===== config.mk =====
export PLATFORM = asap7
export DESIGN_NAME = parking_controller
export DESIGN_NICKNAME = d
export VERILOG_FILES = /design/src/rtl/parking_pkg.sv /design/src/rtl/seg7_digit.sv /design/src/rtl/parking_controller.sv
export SDC_FILE = /design/constraint.sdc
export NUM_CORES = 1
export LEC_CHECK = 0
export BUFFER_PORTS_ARGS = -buffer_cell BUFx2_ASAP7_75t_R
export CORE_ASPECT_RATIO = 0.8
export CORE_MARGIN = 2.5
export CORE_UTILIZATION = 35
export CORNER = TC
export DETAILED_ROUTE_END_ITERATION = 10
export PLACE_DENSITY = 0.52
export SYNTH_ARGS = -nofsm -noshare
export SYNTH_HDL_FRONTEND = slang
export SYNTH_SLANG_ARGS = --single-unit
export TNS_END_PERCENT = 1

===== constraint.sdc =====
# times in ps, capacitances in fF
create_clock -name clk -period 360 [get_ports clk]
set_clock_uncertainty 15 [all_clocks]
set_input_delay 18 -clock clk [delete_from_list [all_inputs] [get_ports clk]]
set_output_delay 18 -clock clk [all_outputs]
set_load 5 [all_outputs]

===== src/rtl/parking_pkg.sv =====
// Shared types and 7-segment glyphs for the parking gate controller.
// The LOCKED state exists only when PARKING_LOCKOUT_EN is defined.
package parking_pkg;

  typedef enum logic [2:0] {
    ST_IDLE          = 3'd0,
    ST_WAIT_PASSWORD = 3'd1,
    ST_WRONG_PASS    = 3'd2,
    ST_RIGHT_PASS    = 3'd3,
    ST_STOP          = 3'd4,
    ST_FULL          = 3'd5
`ifdef PARKING_LOCKOUT_EN
    , ST_LOCKED      = 3'd6
`endif
  } state_t;

  // Active-low glyphs, bit order {g,f,e,d,c,b,a}.
  localparam logic [6:0] SEG_BLANK = 7'h7F;
  localparam logic [6:0] SEG_0     = 7'h40;
  localparam logic [6:0] SEG_1     = 7'h79;
  localparam logic [6:0] SEG_2     = 7'h24;
  localparam logic [6:0] SEG_3     = 7'h30;
  localparam logic [6:0] SEG_4     = 7'h19;
  localparam logic [6:0] SEG_5     = 7'h12;
  localparam logic [6:0] SEG_6     = 7'h02;
  localparam logic [6:0] SEG_7     = 7'h78;
  localparam logic [6:0] SEG_8     = 7'h00;
  localparam logic [6:0] SEG_9     = 7'h10;
  localparam logic [6:0] SEG_E     = 7'h06;
  localparam logic [6:0] SEG_N     = 7'h2B;
  localparam logic [6:0] SEG_G     = SEG_6;
  localparam logic [6:0] SEG_O     = SEG_0;
  localparam logic [6:0] SEG_S     = SEG_5;
  localparam logic [6:0] SEG_P     = 7'h0C;
  localparam logic [6:0] SEG_F     = 7'h0E;
  localparam logic [6:0] SEG_L     = 7'h47;

endpackage


===== src/rtl/seg7_digit.sv =====
// Decimal digit to active-low 7-segment glyph; non-decimal codes blank.
module seg7_digit
  import parking_pkg::*;
(
  input  logic [3:0] value,
  output logic [6:0] seg
);

  // Pure lookup, no state.
  always_comb begin
    seg = SEG_BLANK;
    case (value)
      4'd0:    seg = SEG_0;
      4'd1:    seg = SEG_1;
      4'd2:    seg = SEG_2;
      4'd3:    seg = SEG_3;
      4'd4:    seg = SEG_4;
      4'd5:    seg = SEG_5;
      4'd6:    seg = SEG_6;
      4'd7:    seg = SEG_7;
      4'd8:    seg = SEG_8;
      4'd9:    seg = SEG_9;
      default: seg = SEG_BLANK;
    endcase
  end

endmodule


===== src/rtl/parking_controller.sv =====
// Password-gated parking entrance with occupancy tracking and HEX status.
// Optional: PARKING_LOCKOUT_EN adds a LOCKED state after MAX_TRIES wrong
// submissions, released after LOCK_CYCLES cycles.
module parking_controller
  import parking_pkg::*;
#(
  parameter int               CAPACITY    = 8,
  parameter int               PWD_W       = 4,
  parameter logic [PWD_W-1:0] PASSWORD    = PWD_W'(4'b0110),
  parameter int               WAIT_CYCLES = 50_000_000,
  parameter int               BLINK_BIT   = 25
`ifdef PARKING_LOCKOUT_EN
  , parameter int             MAX_TRIES   = 3,
  parameter int               LOCK_CYCLES = 100_000_000
`endif
) (
  input  logic                            clk,
  input  logic                            reset,
  input  logic                            sensor_entrance,
  input  logic                            sensor_exit,
  input  logic                            sensor_leave,
  input  logic [PWD_W-1:0]                password,
  input  logic                            password_valid,
  output logic                            GREEN_LED,
  output logic                            RED_LED,
  output logic [6:0]                      HEX_1,
  output logic [6:0]                      HEX_2,
  output logic [$clog2(CAPACITY+1)-1:0]   free_count,
  output logic                            full
);

  localparam int                CNT_W    = $clog2(CAPACITY + 1);
  localparam int                TMR_W    = $clog2(WAIT_CYCLES + 1);
  localparam logic [CNT_W-1:0]  CAP_V    = CNT_W'(CAPACITY);
  localparam logic [TMR_W-1:0]  TMR_LAST = TMR_W'(WAIT_CYCLES - 1);

  state_t             state_q, state_d;
  logic [TMR_W-1:0]   tmr_q, tmr_d;
  logic [BLINK_BIT:0] blink_cnt;
  logic               blink;
  logic               leave_q, depart, entry;
  logic               pwd_ok, pwd_bad;
  logic [3:0]         tens_v, ones_v;
  logic [6:0]         tens_seg, ones_seg;
  logic               green_d, red_d;
  logic [6:0]         hex1_d, hex2_d;

`ifdef PARKING_LOCKOUT_EN
  localparam int               TRY_W     = $clog2(MAX_TRIES + 1);
  localparam int               LCK_W     = $clog2(LOCK_CYCLES + 1);
  localparam logic [TRY_W-1:0] TRY_LAST  = TRY_W'(MAX_TRIES - 1);
  localparam logic [LCK_W-1:0] LOCK_LAST = LCK_W'(LOCK_CYCLES - 1);
  logic [TRY_W-1:0] tries_q, tries_d;
  logic [LCK_W-1:0] lock_q, lock_d;
  logic             last_try;
  assign last_try = (tries_q == TRY_LAST);
`endif

  assign pwd_ok  = password_valid && (password == PASSWORD);
  assign pwd_bad = password_valid && (password != PASSWORD);
  assign depart  = sensor_leave && !leave_q;
  assign full    = (free_count == '0);
  assign blink   = blink_cnt[BLINK_BIT];
  assign tens_v  = 4'(int'(free_count) / 10);
  assign ones_v  = 4'(int'(free_count) % 10);

  seg7_digit u_tens (.value(tens_v), .seg(tens_seg));
  seg7_digit u_ones (.value(ones_v), .seg(ones_seg));

  // Next state, password timer, retry bookkeeping and entry event.
  always_comb begin
    state_d = state_q;
    tmr_d   = tmr_q;
    entry   = 1'b0;
`ifdef PARKING_LOCKOUT_EN
    tries_d = tries_q;
    lock_d  = lock_q;
`endif
    case (state_q)
      ST_IDLE: begin
        if (sensor_entrance) begin
          if (full) begin
            state_d = ST_FULL;
          end else begin
            state_d = ST_WAIT_PASSWORD;
            tmr_d   = '0;
          end
        end
      end
      ST_WAIT_PASSWORD: begin
        tmr_d = tmr_q + 1'b1;
        // A submission on the final cycle takes priority over the timeout.
        if (pwd_ok) begin
          state_d = ST_RIGHT_PASS;
        end else if (pwd_bad) begin
          state_d = ST_WRONG_PASS;
`ifdef PARKING_LOCKOUT_EN
          tries_d = tries_q + 1'b1;
          if (last_try) begin
            state_d = ST_LOCKED;
            lock_d  = '0;
          end
`endif
        end else if (tmr_q == TMR_LAST) begin
          state_d = ST_IDLE;
        end
      end
      ST_WRONG_PASS: begin
        if (pwd_ok) begin
          state_d = ST_RIGHT_PASS;
`ifdef PARKING_LOCKOUT_EN
          tries_d = '0;
`endif
        end else if (pwd_bad) begin
`ifdef PARKING_LOCKOUT_EN
          tries_d = tries_q + 1'b1;
          if (last_try) begin
            state_d = ST_LOCKED;
            lock_d  = '0;
          end
`endif
        end else if (!sensor_entrance) begin
          state_d = ST_IDLE;
`ifdef PARKING_LOCKOUT_EN
          tries_d = '0;
`endif
        end
      end
      ST_RIGHT_PASS: begin
        if (sensor_entrance && sensor_exit) begin
          state_d = ST_STOP;
        end else if (sensor_exit) begin
          state_d = ST_IDLE;
          entry   = 1'b1;
`ifdef PARKING_LOCKOUT_EN
          tries_d = '0;
`endif
        end
      end
      ST_STOP: begin
        if (pwd_ok) state_d = ST_RIGHT_PASS;
      end
      ST_FULL: begin
        // Freed slots are only noticed after the car backs away.
        if (!sensor_entrance) state_d = ST_IDLE;
      end
`ifdef PARKING_LOCKOUT_EN
      ST_LOCKED: begin
        lock_d = lock_q + 1'b1;
        if (lock_q == LOCK_LAST) begin
          state_d = ST_IDLE;
          tries_d = '0;
        end
      end
`endif
      default: state_d = ST_IDLE;
    endcase
  end

  // State and timer registers.
  always_ff @(posedge clk) begin
    if (reset) begin
      state_q <= ST_IDLE;
      tmr_q   <= '0;
`ifdef PARKING_LOCKOUT_EN
      tries_q <= '0;
      lock_q  <= '0;
`endif
    end else begin
      state_q <= state_d;
      tmr_q   <= tmr_d;
`ifdef PARKING_LOCKOUT_EN
      tries_q <= tries_d;
      lock_q  <= lock_d;
`endif
    end
  end

  // Saturating free-slot counter; simultaneous entry and departure cancel.
  always_ff @(posedge clk) begin
    if (reset) begin
      free_count <= CAP_V;
      leave_q    <= 1'b0;
    end else begin
      leave_q <= sensor_leave;
      if (entry && !depart) begin
        if (free_count != '0) free_count <= free_count - 1'b1;
      end else if (depart && !entry) begin
        if (free_count < CAP_V) free_count <= free_count + 1'b1;
      end
    end
  end

  // Free-running blink source.
  always_ff @(posedge clk) begin
    if (reset) blink_cnt <= '0;
    else       blink_cnt <= blink_cnt + 1'b1;
  end

  // Moore output decode from the current state.
  always_comb begin
    green_d = 1'b0;
    red_d   = 1'b0;
    hex1_d  = SEG_BLANK;
    hex2_d  = SEG_BLANK;
    case (state_q)
      ST_IDLE: begin
        hex1_d = (tens_v == 4'd0) ? SEG_BLANK : tens_seg;
        hex2_d = ones_seg;
      end
      ST_WAIT_PASSWORD: begin red_d = 1'b1;  hex1_d = SEG_E; hex2_d = SEG_N; end
      ST_WRONG_PASS:    begin red_d = blink; hex1_d = SEG_E; hex2_d = SEG_E; end
      ST_RIGHT_PASS:    begin green_d = blink; hex1_d = SEG_G; hex2_d = SEG_O; end
      ST_STOP:          begin red_d = blink; hex1_d = SEG_S; hex2_d = SEG_P; end
      ST_FULL:          begin red_d = 1'b1;  hex1_d = SEG_F; hex2_d = SEG_L; end
`ifdef PARKING_LOCKOUT_EN
      ST_LOCKED:        begin red_d = 1'b1;  hex1_d = SEG_L; hex2_d = SEG_O; end
`endif
      default: ;
    endcase
  end

  // Registered outputs, one cycle behind the state.
  always_ff @(posedge clk) begin
    if (reset) begin
      GREEN_LED <= 1'b0;
      RED_LED   <= 1'b0;
      HEX_1     <= SEG_BLANK;
      HEX_2     <= SEG_BLANK;
    end else begin
      GREEN_LED <= green_d;
      RED_LED   <= red_d;
      HEX_1     <= hex1_d;
      HEX_2     <= hex2_d;
    end
  end

endmodule


-- After elaboration in Yosys (flattened, before gate mapping)
Memories as Yosys holds them, arrays and structs flattened.
Index checks and enable logic that the tools add are counted.
- register bits: 76
- bits in read-only memories: 224
- output and inout port bits: 21
- memories kept: 2
- memory list (memory ; words ; width ; read ports ; clocked after Yosys merged registers in ; wr ports ; line ; RTL):
    (no name shown) ; 16 ; 7 ; 1 ; 0 ; 0 ; seg7_digit.sv:12 ; case (value)
    (no name shown) ; 16 ; 7 ; 1 ; 0 ; 0 ; seg7_digit.sv:12 ;
- $add $sub $neg: 4
- div/mod/pow operators: 2
- $lt $le $gt $ge: 1
- eq/ne operators: 15
- multiplexer cells: 26
- bitwise gates (word level): 1
- reductions and logical operators: 23
- operator list (kind ; number):
    $add 26x1->26 const B ; 2
    $mux 26 ; 2
    $pmux 26 s2 ; 1
    $pmux 7 s6 ; 1
    $pmux 7 s5 ; 1
    $mux 3 ; 11
    $div 5x5->32 const B ; 1
    $mod 5x5->32 const B ; 1
    $eq 26x26->1 const B ; 1
    $pmux 3 s6 ; 1
    $mux 4 ; 4
    $logic_not 4->1 ; 2
    $reduce_or 2->1 ; 4
    $mux 7 ; 1
    $eq 3x2->1 const B ; 2
    $eq 3x3->1 const B ; 2
    $logic_and 1x1->1 ; 6
    $ne 2x2->1 const B ; 3
    $ne 3x3->1 const B ; 2
    $reduce_and 3->1 ; 2
    $reduce_bool 2->1 ; 3
    $reduce_and 5->1 ; 1
    $add 4x1->4 const B ; 1
    $eq 4x3->1 const B ; 1
    12 further kinds ; 16

-- Longest topological paths before layout
Gate-level depths: netlist (run 1).
- word-level depth: 7
- gate-level depth with buffers: 9

-- Modules after synthesis
Synthesis (run 1) repeated with hierarchy kept, for this count alone.
- cell total of the unflattened synthesis: 441
- area total of the unflattened synthesis: 56.949 sq um
- modules (own cells, without submodules) (module ; times used ; cells each ; area an instance (sq um) ; seq. area each (sq um)):
    parking_controller ; 1 ; 390 ; 51.701 ; 22.162
    seg7_digit (u_ones) ; 1 ; 25 ; 2.872 ; 0.000
    seg7_digit (u_tens) ; 1 ; 26 ; 2.377 ; 0.000

-- Worst setup path before layout (run 1)
OpenSTA, ideal clock, no wires.
- path type: register to register
- from: register free_count[0]
- to: register tmr_q[18]
- setup time: 17.4 ps
- arrival time: 315.5 ps
- required time: 327.6 ps
- slack: 12.1 ps
- cell stages (with the launch flop): 10
- buffers on the path: 3
- cell sequence: DFFHQNx1 > BUFx6f > AND4x2 > BUFx6f > OA21x2 > OR5x1 > BUFx6f > OR3x1 > XOR2x2 > AND2x2
- cells in the longest elaborated chain, start to end: 3
- ends and longest elaborated chain (what ; line ; RTL):
    start, declared ; parking_controller.sv:28 ; output logic [$clog2(CAPACITY+1)-1:0] free_count,
    start signal, assigned ; parking_controller.sv:187 ; if (free_count != '0) free_count <= free_count - 1'b1;
    start signal, assigned ; parking_controller.sv:189 ; if (free_count < CAP_V) free_count <= free_count + 1'b1;
    $logic_not 4->1 ; parking_controller.sv:62 ; assign full = (free_count == '0);
    via full ; parking_controller.sv:29 ; output logic full
    $ne 2x2->1 (no source line) ; -- ;
    $reduce_and 3->1 (no source line) ; -- ;
    end signal, assigned ; parking_controller.sv:171 ; tmr_q <= tmr_d;
    end, declared ; parking_controller.sv:38 ; logic [TMR_W-1:0] tmr_q, tmr_d;
The timed path passes the listed nets, and every way through them passes these cells.
A chain may end at the register's enable or synchronous reset.

-- Final worst setup path (run 1)
- from: register free_count[1]
- to: register tmr_q[15]
- cells in the longest elaborated chain, start to end: 3
- ends and longest elaborated chain (what ; line):
    $logic_not 4->1 ; parking_controller.sv:62
    $ne 2x2->1 (no source line) ; --
    $reduce_and 3->1 (no source line) ; --
Every way passes these cells.

==> results of run 1 <==
-- worst max-delay path, delay by kind of cell, from the launching register on --
kind | cells | cell delay (ps)
simple gates | 4 | 152
compound gates | 1 | 26
flops | 1 | 57
buf+inv | 1 | 33
xor+xnor | 1 | 35
-- state kept, by name (all words and copies together), names as in the netlist --
| name | flops |
|---|---|
| tmr_q | 26 |
| RED_LED | 1 |
| free_count | 4 |
| leave_q | 1 |
| state_q | 3 |
| blink_cnt | 26 |
| GREEN_LED | 1 |
| HEX_2 | 7 |
| HEX_1 | 5 |
-- Yosys cell counts, types with 12 or more instances --
| cell type | count | area (µm²) |
|---|---|---|
| AND3x1 | 34 | 2.97 |
| NAND2x1 | 35 | 3.06 |
| OAI21x1 | 17 | 1.98 |
| BUFx2 | 18 | 1.31 |
| OR3x1 | 35 | 3.06 |
| DFFHQNx1 | 74 | 21.6 |
| AND2x2 | 19 | 1.66 |
| OR4x1 | 19 | 1.94 |
| INVx1 | 38 | 1.66 |
| OR5x1 | 14 | 1.63 |
| XOR2x2 | 12 | 1.92 |
| AO21x1 | 17 | 1.49 |
-- per-layer routing --
layer  vias to the layer above  track usage
M1                        1517            -
M2                        1984       0.0907
M3                         109       0.0721
M4                          29       0.0207
M5                           0       0.0101
M6                           0            0
M7                           -            0
-- worst max-delay path by stage --
stage | endpoint | from | slack [ps] | cells past startpoint
after CTS | tmr_q[15]$_SDFFE_PP0P_ | free_count[3]$_SDFFE_PP1P_ | 30 | 7
after global placement | tmr_q[15]$_SDFFE_PP0P_ | free_count[3]$_SDFFE_PP1P_ | 32 | 7
after detailed placement | tmr_q[15]$_SDFFE_PP0P_ | free_count[3]$_SDFFE_PP1P_ | 28 | 7
final | tmr_q[15]$_SDFFE_PP0P_ | free_count[1]$_SDFFE_PP0P_ | 28 | 7
after floorplan | tmr_q[18]$_SDFFE_PP0P_ | free_count[0]$_SDFFE_PP0P_ | 12 | 9
after global routing | tmr_q[20]$_SDFFE_PP0P_ | tmr_q[3]$_SDFFE_PP0P_ | 20 | 5
-- area by class of cell --
cell class | count | area (µm²) | area share
clock inverters | 3 | 0.292 | 0.00481
repair buffers | 64 | 5.03 | 0.0830
clock buffers | 13 | 1.88 | 0.0310
well taps | 80 | 2.33 | 0.0385
multi-input cells | 272 | 27.8 | 0.459
inverters | 38 | 1.66 | 0.0274
flip-flops and latches | 74 | 21.6 | 0.356
-- report_power, final --
part	total [mW]	internal (mW)	switching [mW]
logic	0.243	0.100	0.143
clock network	0.197	0.105	0.0914
registers	0.295	0.281	0.0134
total	0.735	0.487	0.248
-- per-stage QoR --
| stage | instances | util | hold slack, ps |
|---|---|---|---|
| global placement | 519 | 0.390 | 28.7 |
| CTS | 543 | 0.409 | 0.775 |
| detailed placement | 519 | 0.390 | 29.0 |
| floorplan | 407 | - | -1.31 |
| global route | 544 | 0.409 | 0.183 |
| finish | 544 | 0.409 | 4.93 |
-- kinds of logic (layout without fill, tap and decap cells) --
| group | after synthesis | in the layout | synth area share |
|---|---|---|---|
| compound gates | 65 | 65 | 0.134 |
| xor+xnor | 20 | 20 | 0.0604 |
| fa+ha+maj | 3 | 3 | 0.00879 |
| buf+inv | 61 | 118 | 0.0687 |
| flops | 74 | 74 | 0.407 |
| simple gates | 184 | 184 | 0.321 |
-- repair_timing --
| item | 4_1_cts | 5_1_grt |
|---|---|---|
| hold endpoints to repair | 6 | 1 |
| endpoints found under the setup margin | 0 | 0 |
| hold buffers | 8 | 1 |
| resized for setup | 0 | 0 |
==> flow_summary.toml, run 1 <==
[sta]
drv_slew = 0
tns_ps = 0
relSlewSlack = 0.667
grt_setup_unrepaired = "no"
min_period_ps = 332
min_period_over_period = 0.923
fmax_ghz = 3.01
tightest_slew_ps = 106
setup_viol = 0
finalWorstSetupSlack_ps = 27.9
finalHoldViolations = 0

[yosys]
yosysUniqueCellTypes = 31
ys_seq_area_frac = 0.407
yosys_warnings = 1
syn-num-nets = 418
syn_area_um2 = 53.1
synthArstFlopShare = 0
synth_ff_type = "DFFHQNx1"
syn_inst = 407
synth.ff_latch_count = 74
synth.avg_cell_area_um2 = 0.130

[setup_path]
crit_type = "reg2reg"
path_max_fanout = 12
crit_path_end_kind = "flop"
crit_chain = "AND4x2 > OA21x2 > OR5x1 > BUFx3 > OR5x1 > XOR2x2 > AND2x2"
critPathMaxStageDelay_ps = 57
crit_arrival_ps = 370
cp_slowest_cell = "DFFHQNx1"
start_kind = "flop"
timing.rr.end = "tmr_q[15]$_SDFFE_PP0P_"
crit_top_cell = "OR5x1"
r2r_start = "free_count[1]$_SDFFE_PP0P_"
worst-r2r-setup-slack_ps = 28
rr_worst_depth = 7
worstPathRequired_ps = 398

[worst_hold_path]
min-delay-start = "sensor_entrance"
holdPathStages = 4
hp-class = "in2reg"
hold_end = "state_q[2]$_SDFFE_PP0P_"

[die]
coreArea_um2 = 148
dieHeight_um = 16.0
die_x_um = 18.8
dieArea_um2 = 301
io_pins = 31
initial_core_util = 0.358
rows = 40

[cts]
cts_tree = "done"
clkTransAtPathRegs_ps = 24
clock_latency_ps = 64
post-cts-setup-buffers = 0
htreeDepth = 3
clockBufferDepth = 2
cts_inserted_buffers = 9
cts_root_buf = "BUFx4"
clock_sinks = 74

[run]
drv_cap = 0

[placed_design]
dp_slack_ps = 28.3
io_buffers = 30
gp_congestion = 0.518
place_hpwl_um = 702
placed_area_um2 = 57.8

[global_routing]
gr-usage-all-layers = 0.0396
grt_max_degree = 39
grt_pass1_vias = 3344
grt_remaining_overflow = 0
grt_pass1_wl_mm = 1.57

[detailed_routing]
drc = 0
drt_iter0_drc = 100
top_layer = "M5"
viasPerCell = 6.69
vias = 3639
wl_um = 966
m3_length_um = 455
drt-m2-wl_um = 425
dr_wl_m4_um = 66
drt_first_pass_iters = 4
wl_per_cell_um = 1.78
ant_nets = 0

[layout]
n_antenna_cell = 0
postLayoutCellArea_um2 = 60.6
drive_above_1_share = 0.336
syn_to_final_growth_pct = 14.2
layout_common_cells = "DFFHQNx1, BUFx2, INVx1"
final_nets = 470
final_common_cell = "DFFHQNx1"
fillers = 732

[outcome]
outcome = "complete, no violations"

[power_and_ir_drop]
ir_drop_mv = 3.01
power_mw = 0.735
p_per_area_nw_per_um2 = 12100
power_leakage_nw = 57.0
Note: power is estimated with default switching activity, not from simulation.
==> run 2, diff against run 1 <==
Settings changed: PLACE_DENSITY 0.52 to default.
==> flow_summary.toml, run 2 (synthesis results as in run 1) <==
[setup_path]
worstPathRequired_ps = 397
start_kind = "flop"
path_max_fanout = 10
crit_type = "reg2reg"
crit_buf_inv = 1
crit_chain = "AND4x2 > OA21x2 > OR5x1 > BUFx3 > OR5x1 > XOR2x2 > AND2x2"
crit_family = "simple AND/OR/NAND/NOR gates"
crit_path_end_kind = "flop"
crit_top_cell = "OR5x1"
cp_slowest_cell = "OR5x1"
critPathMaxStageDelay_ps = 60
crit_arrival_ps = 374

[sta]
fmax_ghz = 2.97
tightest_slew_ps = 101
tns_ps = 0
finalHoldViolations = 0
drv_slew = 0
grt_setup_unrepaired = "no"
relSlewSlack = 0.685
min_period_ps = 337
min_period_over_period = 0.936
setup_viol = 0

[placed_design]
io_buffers = 30
placed_area_um2 = 58.0
place_hpwl_um = 717
gp_congestion = 0.526

[outcome]
outcome = "complete, no violations"

[run]
drv_cap = 0

[die]
dieHeight_um = 16.0
initial_core_util = 0.358
dieArea_um2 = 301
rows = 40
coreArea_um2 = 148
io_pins = 31
die_x_um = 18.8

[cts]
cts_root_buf = "BUFx4"
clkTransAtPathRegs_ps = 23
cts_tree = "done"
clock_latency_ps = 64
htreeDepth = 3
clock_sinks = 74
clockBufferDepth = 2
ctsResizeCount = 0
cts_inserted_buffers = 9

[detailed_routing]
m3_length_um = 453
viasPerCell = 6.65
drt_first_pass_iters = 4
drc = 0
drt_iter0_drc = 109
ant_nets = 0
wl_per_cell_um = 1.76
dr_wl_m4_um = 80
drt-m2-wl_um = 398
wl_um = 957
vias = 3618

[global_routing]
gr-usage-all-layers = 0.0402
grt_remaining_overflow = 0
grt_pass1_vias = 3391
grt_max_degree = 39
grt_pass1_wl_mm = 1.61

[power_and_ir_drop]
power_leakage_nw = 56.9
ir_drop_mv = 3.03
p_per_area_nw_per_um2 = 11800

[worst_hold_path]
hp-class = "in2reg"

[layout]
syn_to_final_growth_pct = 13.9
layout_common_cells = "DFFHQNx1, BUFx2, INVx1"
fillers = 714
final_nets = 471
multiInputGateArea_um2 = 27.8
regArea_um2 = 21.6
reg.largest.list = "blink_cnt (26), tmr_q (26), HEX_2 (7)"
final_common_cell = "DFFHQNx1"
drive_above_1_share = 0.336
n_antenna_cell = 0
postLayoutCellArea_um2 = 60.4
## run 2: path summary, 6_finish.rpt
kind	end	start	slack (ps)	cells past startpoint
hold / removal	state_q[2]$_SDFFE_PP0P_	sensor_exit	4	4
setup / recovery	tmr_q[15]$_SDFFE_PP0P_	free_count[3]$_SDFFE_PP1P_	23	7
hold reg to reg	blink_cnt[23]$_SDFF_PP0_	blink_cnt[23]$_SDFF_PP0_	50	2
setup reg to reg	tmr_q[15]$_SDFFE_PP0P_	free_count[3]$_SDFFE_PP1P_	23	7
## run 2: layout make-up
cell class,instances,area share
timing repair buffer,65,0.0849
multi-input combinational,272,0.461
sequential,74,0.357
clock buffer,15,0.0314
inverter,38,0.0275
tap,80,0.0386
## run 2: through the flow
step / hold slack [ps] / instances / utilization / power, mW / setup WS [ps]
2_1_floorplan: -1.31 / 407 / - / 0.499 / 12.1
3_3_place_gp: 25.0 / 521 / 0.391 / 0.545 / 25.8
3_5_place_dp: 25.6 / 521 / 0.391 / 0.546 / 22.0
4_1_cts: 1.10 / 544 / 0.408 / 0.719 / 24.6
5_1_grt: 1.45 / 544 / 0.408 / 0.739 / 14.4
6_report: 3.96 / 544 / 0.408 / 0.713 / 23.2
## run 2: power breakdown
group / internal [mW] / switching [mW]
sequential: 0.282 / 0.0130
clock: 0.0953 / 0.0819
combinational: 0.0984 / 0.143
## run 2: worst min-delay path: stages
cell and delay [ps]:
BUFx2 17, AO32x1 24, AO221x1 23, AND3x1 16
## run 2: per-layer routing
layer | vias up | global-route usage | share of wire
M3 | 153 | 0.0752 | 0.47
M6 | 0 | 0 | 0
M7 | - | 0 | 0
M2 | 1919 | 0.0893 | 0.42
M1 | 1518 | - | -
M5 | 0 | 0.0116 | 0.025
M4 | 28 | 0.0203 | 0.084
## run 2: timing repair
| action | in CTS | in global routing |
|---|---|---|
| setup buffers | 0 | 0 |
| hold endpoints to repair | 6 | 0 |
| hold buffers | 8 | 0 |
==> run 3, diff against run 2 <==
Settings changed: ABC_AREA from default to 1, RECOVER_POWER from default to 100.
==> flow_summary.toml, run 3 <==
[outcome]
outcome = "complete, no violations"

[sta]
min_period_over_period = 0.940
finalHoldViolations = 0
drv_slew = 0
min_period_ps = 338
grt_setup_unrepaired = "no"
setup_viol = 0
tns_ps = 0
fmax_ghz = 2.95
tightest_slew_ps = 111
relSlewSlack = 0.654

[setup_path]
crit_path_end_kind = "flop"
crit_family = "simple AND/OR/NAND/NOR gates"
crit_arrival_ps = 377
crit_chain = "AND2x4 > NAND2x2 > NOR2x1 > NAND2x2 > NAND2x1 > BUFx3 > NOR2x1 > AO21x1 > AND3x4"
crit_buf_inv = 1
critPathMaxStageDelay_ps = 65
path_max_fanout = 15
start_kind = "flop"
worstPathRequired_ps = 398
cp_slowest_cell = "DFFHQNx1"
crit_type = "reg2reg"

[layout]
final_nets = 622
final_common_cell = "INVx1"
reg.largest.list = "blink_cnt (26), tmr_q (26), HEX_2 (7)"
syn_to_final_growth_pct = 10.5
layout_common_cells = "INVx1, NOR2x1, DFFHQNx1"
fillers = 895
drive_above_1_share = 0.216
n_antenna_cell = 0

[power_and_ir_drop]
power_switching_mw = 0.145
power_mw = 0.522
swShare = 0.278
pwr-share-clk = 0.355
p_comb_frac = 0.157
p_per_area_nw_per_um2 = 7210
power_leakage_nw = 62.8
intPower_mw = 0.376
ir_drop_mv = 3.05
seqPwrFrac = 0.488

[worst_hold_path]
hp-class = "in2reg"

[die]
dieArea_um2 = 350
rows = 44
die_x_um = 20.3
coreArea_um2 = 181
dieHeight_um = 17.2
initial_core_util = 0.362
io_pins = 31

[placed_design]
gp_congestion = 0.543
place_hpwl_um = 959
io_buffers = 30

[detailed_routing]
drc = 0
drt_iter0_drc = 63
viasPerCell = 6.35
vias = 4470
wl_per_cell_um = 1.73
drt_first_pass_iters = 4
wl_mm = 1.22
ant_nets = 0

[cts]
cts_root_buf = "BUFx4"
clockBufferDepth = 2
cts_tree = "done"
htreeDepth = 3
clock_sinks = 74
clock_latency_ps = 65
clkTransAtPathRegs_ps = 24
cts_inserted_buffers = 9
post-cts-setup-buffers = 0

[global_routing]
gr-usage-all-layers = 0.0435
grt_pass1_wl_mm = 2.01
grt_remaining_overflow = 0
gr-usage-m3 = 0.0746
grt_max_degree = 25
use_m2 = 0.111
grt_pass1_vias = 4184
busiest_layer = "M2"
grt_use_m4 = 0.0149

[yosys]
synth.avg_cell_area_um2 = 0.116
syn-num-nets = 575
syn_area_um2 = 65.5
synth.ff_latch_count = 74
ys_seq_area_frac = 0.330
netlist.area_leader.share = 0.330
yosysUniqueCellTypes = 33
syn_inst = 564
synthArstFlopShare = 0
yosysMostFrequentCell = "INVx1"
synth_ff_type = "DFFHQNx1"
synth_commonest_cells = "INVx1, NOR2x1, DFFHQNx1"
yosys_warnings = 1
synth_area_leaders = "DFFHQNx1, NOR2x1, NAND2x1"
synth_top_area_cell = "DFFHQNx1"

[run]
drv_cap = 0
[run 3: changes by cell type after synthesis, moves of 10 or more]
cell / previous run / this run
NOR2x1: 9 / 80
NAND2x1: 35 / 58
OAI21x1: 17 / 30
AOI21x1: 4 / 28
OR4x1: 19 / 8
OR3x1: 35 / 12
XOR2x2: 12 / 2
NAND3x1: 0 / 14
OR5x1: 14 / 0
AND2x2: 19 / 30
OR2x2: 10 / 0
INVx1: 38 / 100
[run 3: final timing paths]
check,startpoint,end,slack [ps],cells past startpoint
worst max register to register,free_count[1]$_SDFFE_PP0P_,tmr_q[13]$_SDFFE_PP0P_,22,9
worst max-delay path,free_count[1]$_SDFFE_PP0P_,tmr_q[13]$_SDFFE_PP0P_,22,9
worst min register to register,blink_cnt[12]$_SDFF_PP0_,blink_cnt[12]$_SDFF_PP0_,38,1
worst min-delay path,sensor_exit,state_q[1]$_SDFFE_PP0P_,6,5
[run 3: cell families after synthesis]
kind of cell / after synthesis / share of synthesized area
and+or+nand+nor: 263 / 0.393
DFF: 74 / 0.330
adders and majority gates: 2 / 0.00512
buffers and inverters: 119 / 0.0927
AOI/OAI and AO/OA: 104 / 0.174
xor gates and xnor gates: 2 / 0.00490
[run 3: timing repair]
action                                 in CTS  in global routing
hold buffers                                9                  0
endpoints found under the hold margin      12                  0
resized for setup                           0                  0
[run 3: layer usage]
| layer | routed length, µm | vias to the layer above |
|---|---|---|
| M7 | 0 | - |
| M6 | 0 | 0 |
| M5 | 21 | 0 |
| M4 | 91 | 25 |
| M3 | 522 | 163 |
| M2 | 586 | 2396 |
| M1 | - | 1886 |
[run 3: area by class of cell]
class | instances | area (µm²) | area share
well taps | 88 | 2.57 | 0.0355
repair buffers | 52 | 3.86 | 0.0534
multi-input cells | 371 | 37.7 | 0.521
clock inverters | 2 | 0.175 | 0.00242
clock buffers | 14 | 1.82 | 0.0252
flip-flops and latches | 74 | 21.6 | 0.298
inverters | 103 | 4.61 | 0.0637
[run 3: per-stage QoR]
stage	hold WS, ps	utilization	std cells	cell area [µm²]	setup WS [ps]
final	5.77	0.400	704	72.3	21.6
after global placement	33.0	0.386	679	69.9	37.0
after floorplan	11.2	-	564	65.4	16.1
after CTS	3.06	0.401	704	72.6	32.3
after global routing	5.24	0.400	704	72.3	8.30
after detailed placement	34.4	0.386	679	69.9	28.8
[run 3: tightest hold or removal path, cell delays in order]
cell	delay, ps
BUFx2	18
INVx1	12
AOI22x1	20
NAND3x1	22
AOI21x1	10
[run 3: power by group through the flow]
stage | clock, mW | sequential (mW) | combinational [mW]
after CTS | 0.189 | 0.254 | 0.0846
after global placement | 0 | 0.265 | 0.0825
after global routing | 0.196 | 0.255 | 0.0869
final | 0.185 | 0.254 | 0.0821
after detailed placement | 0 | 0.265 | 0.0827
after floorplan | 0 | 0.265 | 0.0665
